===== src/rtl/decode_hazard_sequencer.sv =====
// -----------------------------------------------------------------------------
// decode_hazard_sequencer
//
// Sequences the fetch/decode/execute boundary of the 5-stage CPU. It decides
// each cycle whether the PC and FetchDecode_register must hold, whether
// FetchDecode_register must be flushed to a nop, and whether the nop mux in
// front of DecodeExecute_register must inject a bubble.
//
// Three event types are resolved, in this priority order while running:
//   1. load-use hazard between the load in execute and the instruction in decode
//   2. taken branch resolved by the comparator in decode
//   3. multi-cycle vector op that occupies execute for VEC_LATENCY cycles
// A saturating counter records every cycle in which a bubble is injected.
//
// Ports:
//   clk              clock, all state changes on the rising edge
//   reset            asynchronous reset, active low (0 = in reset)
//   rs1_decode       source register 1 of the decode instruction
//   rs2_decode       source register 2 of the decode instruction
//   vector_op_decode decode instruction is a vector ALU op
//   branch_taken     comparator resolved a taken branch in decode
//   rd_execute       destination register of the execute instruction
//   load_execute     execute instruction is a load
//   count_clear      synchronous clear of bubble_count (wins over increment)
//   stall_pc         hold PC
//   stall_fd         hold FetchDecode_register
//   flush_fd         clear FetchDecode_register to nop
//   nop_de           select the nop input of the DecodeExecute mux
//   busy             sequencer is in a multi-cycle state
//   bubble_count     number of cycles with nop_de=1, saturating
// -----------------------------------------------------------------------------
module decode_hazard_sequencer #(
  parameter int LOAD_BUBBLES   = 1,
  parameter int BRANCH_BUBBLES = 1,
  parameter int VEC_LATENCY    = 4,
  parameter int CNT_W          = 16
) (
  input  logic             clk,
  input  logic             reset,
  input  logic [4:0]       rs1_decode,
  input  logic [4:0]       rs2_decode,
  input  logic             vector_op_decode,
  input  logic             branch_taken,
  input  logic [4:0]       rd_execute,
  input  logic             load_execute,
  input  logic             count_clear,
  output logic             stall_pc,
  output logic             stall_fd,
  output logic             flush_fd,
  output logic             nop_de,
  output logic             busy,
  output logic [CNT_W-1:0] bubble_count
);

  // The first cycle of every event is handled in RUN, so the down-counter
  // only has to cover the remaining cycles: at most MAX_LAT-2.
  localparam int MAX_LB_BR = (LOAD_BUBBLES > BRANCH_BUBBLES) ? LOAD_BUBBLES : BRANCH_BUBBLES;
  localparam int MAX_LAT   = (MAX_LB_BR > VEC_LATENCY) ? MAX_LB_BR : VEC_LATENCY;
  localparam int CNT_BITS  = (MAX_LAT > 1) ? $clog2(MAX_LAT) : 1;

  localparam logic [CNT_BITS-1:0] LOAD_INIT =
    (LOAD_BUBBLES > 1) ? CNT_BITS'(LOAD_BUBBLES - 2) : '0;
  localparam logic [CNT_BITS-1:0] BRANCH_INIT =
    (BRANCH_BUBBLES > 1) ? CNT_BITS'(BRANCH_BUBBLES - 2) : '0;
  localparam logic [CNT_BITS-1:0] VEC_INIT =
    (VEC_LATENCY > 1) ? CNT_BITS'(VEC_LATENCY - 2) : '0;

  typedef enum logic [1:0] {
    RUN,
    LOAD_STALL,
    BR_FLUSH,
    VEC_BUSY
  } state_e;

  state_e             state_q;
  state_e             state_d;
  logic [CNT_BITS-1:0] cnt_q;
  logic [CNT_BITS-1:0] cnt_d;
  logic [CNT_W-1:0]   bubble_count_q;
  logic [CNT_W-1:0]   bubble_count_d;

  logic hazard_lu;
  logic stall_c;
  logic flush_c;
  logic nop_c;
  logic busy_c;

  // Register x0 is hard-wired to zero, so a load targeting it never creates
  // a real dependency.
  assign hazard_lu = load_execute && (rd_execute != 5'd0) &&
                     ((rd_execute == rs1_decode) || (rd_execute == rs2_decode));

  // Next-state and control decode. While a hazard is present the branch
  // comparator saw stale operands, so branch and vector requests from that
  // cycle are dropped and re-evaluated once the stall is over. Outputs are
  // forced low while reset is asserted so a stall is aborted at once.
  always_comb begin
    state_d = state_q;
    cnt_d   = cnt_q;
    stall_c = 1'b0;
    flush_c = 1'b0;
    nop_c   = 1'b0;
    busy_c  = 1'b0;

    unique case (state_q)
      RUN: begin
        if (hazard_lu) begin
          stall_c = 1'b1;
          nop_c   = 1'b1;
          if (LOAD_BUBBLES > 1) begin
            state_d = LOAD_STALL;
            cnt_d   = LOAD_INIT;
          end
        end else if (branch_taken) begin
          flush_c = 1'b1;
          if (BRANCH_BUBBLES > 1) begin
            state_d = BR_FLUSH;
            cnt_d   = BRANCH_INIT;
          end
        end else if (vector_op_decode) begin
          if (VEC_LATENCY > 1) begin
            state_d = VEC_BUSY;
            cnt_d   = VEC_INIT;
          end
        end
      end

      LOAD_STALL: begin
        stall_c = 1'b1;
        nop_c   = 1'b1;
        busy_c  = 1'b1;
        if (cnt_q == '0) begin
          state_d = RUN;
        end else begin
          cnt_d = cnt_q - CNT_BITS'(1);
        end
      end

      BR_FLUSH: begin
        flush_c = 1'b1;
        busy_c  = 1'b1;
        if (cnt_q == '0) begin
          state_d = RUN;
        end else begin
          cnt_d = cnt_q - CNT_BITS'(1);
        end
      end

      VEC_BUSY: begin
        stall_c = 1'b1;
        nop_c   = 1'b1;
        busy_c  = 1'b1;
        if (cnt_q == '0) begin
          state_d = RUN;
        end else begin
          cnt_d = cnt_q - CNT_BITS'(1);
        end
      end

      default: begin
        state_d = RUN;
        cnt_d   = '0;
      end
    endcase

    if (!reset) begin
      stall_c = 1'b0;
      flush_c = 1'b0;
      nop_c   = 1'b0;
      busy_c  = 1'b0;
    end
  end

  // Bubble counter: clear wins over increment, and the count sticks at
  // all-ones instead of wrapping.
  always_comb begin
    bubble_count_d = bubble_count_q;
    if (count_clear) begin
      bubble_count_d = '0;
    end else if (nop_c && (bubble_count_q != '1)) begin
      bubble_count_d = bubble_count_q + CNT_W'(1);
    end
  end

  always_ff @(posedge clk or negedge reset) begin
    if (!reset) begin
      state_q        <= RUN;
      cnt_q          <= '0;
      bubble_count_q <= '0;
    end else begin
      state_q        <= state_d;
      cnt_q          <= cnt_d;
      bubble_count_q <= bubble_count_d;
    end
  end

  assign stall_pc     = stall_c;
  assign stall_fd     = stall_c;
  assign flush_fd     = flush_c;
  assign nop_de       = nop_c;
  assign busy         = busy_c;
  assign bubble_count = bubble_count_q;

endmodule


===== config.mk =====
export PLATFORM = ihp-sg13g2
export DESIGN_NAME = decode_hazard_sequencer
export DESIGN_NICKNAME = d
export VERILOG_FILES = /design/src/rtl/decode_hazard_sequencer.sv
export SDC_FILE = /design/constraint.sdc
export NUM_CORES = 1
export LEC_CHECK = 0
export ABC_AREA = 1
export BUFFER_PORTS_ARGS = -buffer_cell sg13g2_buf_2
export CAP_MARGIN = 20
export CELL_PAD_IN_SITES_DETAIL_PLACEMENT = 1
export CELL_PAD_IN_SITES_GLOBAL_PLACEMENT = 2
export CORE_MARGIN = 25
export CORE_UTILIZATION = 33
export DETAILED_ROUTE_END_ITERATION = 16
export PLACE_DENSITY = 0.87
export SLEW_MARGIN = 5
export SYNTH_ARGS = -nofsm -noshare
export SYNTH_HDL_FRONTEND = slang
export SYNTH_SLANG_ARGS = --single-unit

===== constraint.sdc =====
create_clock -name clk -period 3.9 [get_ports clk]
set_clock_uncertainty 0.2 [all_clocks]
set_input_delay 0.39 -clock clk [delete_from_list [all_inputs] [get_ports clk]]
set_output_delay 0.39 -clock clk [all_outputs]
set_load 0.02 [all_outputs]

==> flow_summary.json, run 1 <==
{
  "pre_cts_ws_ns": 1.58,
  "powerDensity_nw_per_um2": 184,
  "crit_arrival_ns": 2.20,
  "layout_commonest_cell": "buf_2",
  "synth_top_area_share_pct": 42.4,
  "grt_max_degree": 9,
  "port_buffers": 41,
  "n_tap_cell": 0,
  "n_antenna_cell": 0,
  "hold_class": "flop to flop",
  "die_w_microns": 132,
  "syn2layout_area_growth_pct": 20.7,
  "clk_latency_ns": 0.19,
  "wl_microns": 5480,
  "setup_violations": 0,
  "vias_per_cell": 5.58,
  "cp_common_cell": "nor3_2",
  "post_cts_resized": 0,
  "synth_top_cells_by_area": "dfrbpq_1 42%, nand2_1 12%, nand3_1 6.6%",
  "finalCriticalPeriod_ns": 2.32,
  "max-vdd-ir-drop_mv": 1.08,
  "drtAntennaViolNets": 0,
  "drtIter0Drc": 34,
  "drv_fanout": 0,
  "worst_setup_path_end_kind": "flop",
  "dr.pass1.iters": 4,
  "antenna_found_initial": 0,
  "slowest_stage": "nand4_1",
  "worst_pin_slew_ns": 0.260,
  "setup_tns_ns": 0,
  "grt_use_total_pct": 4.42,
  "clk_pin_slew_ns": 0.04,
  "clock-root-buffer": "buf_4",
  "leakagePower_nw": 222,
  "syn_nets": 188,
  "drive_above_1_share_pct": 24.1,
  "maxSlewHeadroom_pct": 89.6,
  "synth.ff_latch_count": 19,
  "final_util_pct": 41.2,
  "clock.fmax_mhz": 431,
  "wl_per_cell_microns": 25.4,
  "drv_slew": 0,
  "grt_pass1_wl_microns": 8550,
  "path_delay_family": "simple AND/OR/NAND/NOR gates",
  "synth_area_sq_um": 2200,
  "setup_ws_ns": 1.58,
  "drc": 0,
  "final_nets": 238,
  "outcome": "completed",
  "critPathKind": "flop to flop",
  "dp.final_hpwl_microns": 4600,
  "cp_cell_sequence": "nand2_2, nor3_2, nand4_1, nor3_2, nand4_1, nor3_2, nand3_1, nand2_2, buf_1, buf_1, nand3_1, nand2_1",
  "cp-start-kind": "flop",
  "start_util_pct": 34.1,
  "finalHoldViolCount": 0,
  "grt_pass1_vias": 1303,
  "via_count": 1206,
  "cts_made_buffers": 5,
  "synth_seq_area_share_pct": 42.4,
  "cp_slowest_stage_delay_ns": 0.27,
  "io_pins": 42,
  "clockBufferDepth": 2,
  "cp.required_ns": 3.78,
  "rows": 21,
  "maxCapViolations": 0,
  "fin_crit_sh_pct": 59.5,
  "hold_buffers": 0,
  "path_buf_inv": 2,
  "globalRouteOverflowTotal": 0,
  "final_area_sq_um": 2650,
  "cts_tree": "built",
  "yosysWarningCount": 1,
  "cts_sinks": 19,
  "h-tree-depth": 2,
  "layout_common_cells": "41 x buf_2, 37 x nand2_1, 20 x inv_1",
  "postSynthCellCount": 167,
  "synth_cell_types": 22,
  "globalplace.congestion": 0.491,
  "synth_top_area_cell": "dfrbpq_1",
  "place_area_sq_um": 2570,
  "syn_avg_cell_area_sq_um": 13.1,
  "coreArea_sq_um": 6440,
  "rsz0062_at_grt": "no",
  "power_w": 0.000487,
  "cp_max_fo": 8,
  "cts_setup_buffers": 0,
  "fp.dieH_microns": 132,
  "die_area_sq_um": 17300
}
[stage by stage]
stage / std cells / hold WS (ns)
global placement: 210 / 0.0884
CTS: 216 / 0.115
global route: 216 / 0.144
floorplan: 167 / 0.0784
detailed placement: 210 / 0.0981
finish: 216 / 0.113
[sequential cells by signal, summed over array words and instances (netlist names)]
signal        cells
bubble_count     16
cnt_q             2
state_q           1
[path summary, 6_finish.rpt]
path | to | from | slack [ns] | cells past startpoint
min reg2reg | bubble_count[15] | bubble_count[15] | 0.11 | 2
max reg2reg | bubble_count[10] | bubble_count[0] | 1.58 | 12
min | bubble_count[15] | bubble_count[15] | 0.11 | 2
max in group asynchronous | bubble_count[13] | reset | 2.97 | 2
max | bubble_count[10] | bubble_count[0] | 1.58 | 12
min in group asynchronous | bubble_count[12] | reset | 0.22 | 1
[report_power, final]
part           internal, W  switching, W  total [W]
Combinational    0.0000335     0.0000581  0.0000917
Clock            0.0000479     0.0000455  0.0000936
Sequential        0.000291     0.0000114   0.000302
[worst min-delay path: cells and delay by family (launching register included)]
kind	cells	cell delay, ns
flops	1	0.19
compound gates	1	0.05
simple gates	1	0.04
[metal layers]
metal / wire, microns / global-route usage (%)
Metal2: 3270 / 12.4
Metal3: 2120 / 6.02
Metal4: 99 / 0
Metal5: 0 / 0
[cell families after synthesis]
kind of cell	after synthesis	share of synthesized area, %
AOI/OAI and AO/OA	6	2.48
xor gates and xnor gates	9	5.95
DFF	19	42.4
and+or+nand+nor	107	41.7
buffers and inverters	26	7.44
[final cells by class]
type / instances / area, sq um
clock buffer: 5 / 72.6
sequential: 19 / 931
timing repair buffer: 50 / 437
multi-input combinational: 122 / 1100
clock inverter: 1 / 5.44
fill: 506 / 3790
inverter: 19 / 103
[Yosys cell counts]
library cell,n
nand4_1,5
nand2_1,37
buf_1,5
dfrbpq_1,19
xor2_1,3
inv_1,19
nand2b_1,1
nor2b_1,3
nor3_2,3
nor4_1,2
and3_1,1
nand3_1,16
nand3b_1,1
xnor2_1,6
nor3_1,15
a21oi_1,3
nor2_1,19
buf_4,1
nand2_2,3
buf_2,1
and2_1,1
o21ai_1,3
Power figures use the tool's default switching activity.
==> inputs of run 2 (changes only) <==
--- a/config.mk
+++ b/config.mk
@@ -11,9 +11,9 @@
 export CELL_PAD_IN_SITES_DETAIL_PLACEMENT = 1
 export CELL_PAD_IN_SITES_GLOBAL_PLACEMENT = 2
 export CORE_MARGIN = 25
-export CORE_UTILIZATION = 33
+export CORE_UTILIZATION = 31
 export DETAILED_ROUTE_END_ITERATION = 16
-export PLACE_DENSITY = 0.87
+export PLACE_DENSITY = 0.82
 export SLEW_MARGIN = 5
 export SYNTH_ARGS = -nofsm -noshare
 export SYNTH_HDL_FRONTEND = slang
==> constraint.sdc (replaced) <==
create_clock -name clk -period 2.4 [get_ports clk]
set_clock_uncertainty 0.2 [all_clocks]
set_input_delay 0.24 -clock clk [delete_from_list [all_inputs] [get_ports clk]]
set_output_delay 0.24 -clock clk [all_outputs]
set_load 0.02 [all_outputs]
==> flow_summary.json, run 2 (synthesis results as in run 1) <==
{
  "cts_sinks": 19,
  "drtIter0Drc": 36,
  "path_buf_inv": 2,
  "maxCapViolations": 0,
  "setup_violations": 0,
  "dp.final_hpwl_microns": 4540,
  "final_nets": 240,
  "cp-start-kind": "flop",
  "critPathLaunch": "bubble_count[0]",
  "cp_cell_sequence": "nand2_2, nor3_2, nand4_1, nor3_2, nand4_1, buf_2, nor3_2, nand3_1, nand2_2, nand2_2, buf_1, nand2_1, nand2_1",
  "die_w_microns": 134,
  "die_area_sq_um": 18000,
  "worstReg2RegStart": "bubble_count[0]",
  "power_w": 0.000792,
  "coreArea_sq_um": 6630,
  "drv_fanout": 0,
  "clockBufferDepth": 2,
  "powerDensity_nw_per_um2": 297,
  "clk_pin_slew_ns": 0.04,
  "grt_max_degree": 9,
  "hold_buffers": 0,
  "wl_microns": 5510,
  "cts_made_buffers": 5,
  "fp.dieH_microns": 134,
  "fin_crit_sh_pct": 87.9,
  "h-tree-depth": 2,
  "finalCriticalPeriod_ns": 2.11,
  "port_buffers": 41,
  "worst_setup_path_end_kind": "flop",
  "start_util_pct": 33.1,
  "syn2layout_area_growth_pct": 21.5,
  "clock-root-buffer": "buf_4",
  "outcome": "completed",
  "crit_arrival_ns": 1.99,
  "via_count": 1223,
  "antenna_found_initial": 0,
  "n_antenna_cell": 0,
  "drv_slew": 0,
  "hold_start": "vector_op_decode",
  "slowest_stage": "dfrbpq_1",
  "cts_setup_buffers": 0,
  "finalHoldViolCount": 0,
  "fillers": 516,
  "rsz0062_at_grt": "no",
  "cts_tree": "built",
  "clk_latency_ns": 0.19,
  "layout_common_cells": "42 x buf_2, 37 x nand2_1, 20 x inv_1",
  "dp_cells": 210,
  "setup_tns_ns": 0,
  "fin_cells": 218,
  "io_pins": 42,
  "layout_commonest_cell": "buf_2",
  "maxSlewHeadroom_pct": 88.4,
  "grt_pass1_vias": 1323,
  "dr.pass1.iters": 4,
  "drive_above_1_share_pct": 24.3,
  "wl_per_cell_microns": 25.3,
  "globalRouteOverflowTotal": 0,
  "vias_per_cell": 5.61,
  "globalplace.congestion": 0.487,
  "hold_class": "input port to flop",
  "post_cts_resized": 0,
  "worst_pin_slew_ns": 0.291,
  "cp_slowest_stage_delay_ns": 0.23,
  "drc": 0,
  "critPathKind": "flop to flop",
  "cp.required_ns": 2.28,
  "grt_use_total_pct": 4.36,
  "n_tap_cell": 0,
  "drtAntennaViolNets": 0,
  "grt_pass1_wl_microns": 8650,
  "leakagePower_nw": 234,
  "max-vdd-ir-drop_mv": 3.98,
  "path_delay_family": "simple AND/OR/NAND/NOR gates",
  "clock.fmax_mhz": 474,
  "rows": 21,
  "largest_reg_flops": 16,
  "reg2reg_slack_ns": 0.29,
  "cp_max_fo": 8
}
-- run 2: metrics by stage --
step,setup slack [ns],instance area [sq um],hold slack [ns],util (%)
finish,0.290,2670,0.0580,40.2
global route,0.0482,2670,0.0596,40.2
CTS,0.237,2650,0.0555,40.0
detailed placement,0.237,2570,0.0921,38.8
global placement,0.380,2570,0.0928,38.8
floorplan,0.535,2200,0.0784,-
-- run 2: area by class of cell --
cell class / instances / area (sq um) / share of cell area, %
clock buffers: 5 / 72.6 / 2.72
flip-flops and latches: 19 / 931 / 34.9
repair buffers: 52 / 454 / 17.0
multi-input cells: 122 / 1100 / 41.3
inverters: 19 / 103 / 3.88
clock inverters: 1 / 5.44 / 0.204
-- run 2: path summary, 6_finish.rpt --
check                                    to  depth (start not counted)
setup / recovery            bubble_count[4]                         13
hold / removal                     cnt_q[1]                          3
setup reg to reg            bubble_count[4]                         13
hold reg to reg            bubble_count[15]                          2
max in group asynchronous   bubble_count[3]                          2
min in group asynchronous  bubble_count[10]                          1
-- run 2: worst min-delay path, cell delays in order --
cell and delay, ns:
buf_2 0.06, nand3b_1 0.07, o21ai_1 0.05
-- run 2: layer usage --
| layer | vias to the layer above | GRT usage (%) | wire length, microns |
|---|---|---|---|
| Metal1 | 657 | - | - |
| Metal2 | 556 | 11.8 | 3260 |
| Metal3 | 10 | 6.26 | 2210 |
| Metal4 | 0 | 0 | 38 |
| Metal5 | - | 0 | 0 |
-- run 2: report_power, final --
part | internal [W] | switching (W) | total (W)
registers | 0.000472 | 0.0000190 | 0.000491
logic | 0.0000545 | 0.0000946 | 0.000149
clock network | 0.0000778 | 0.0000733 | 0.000151
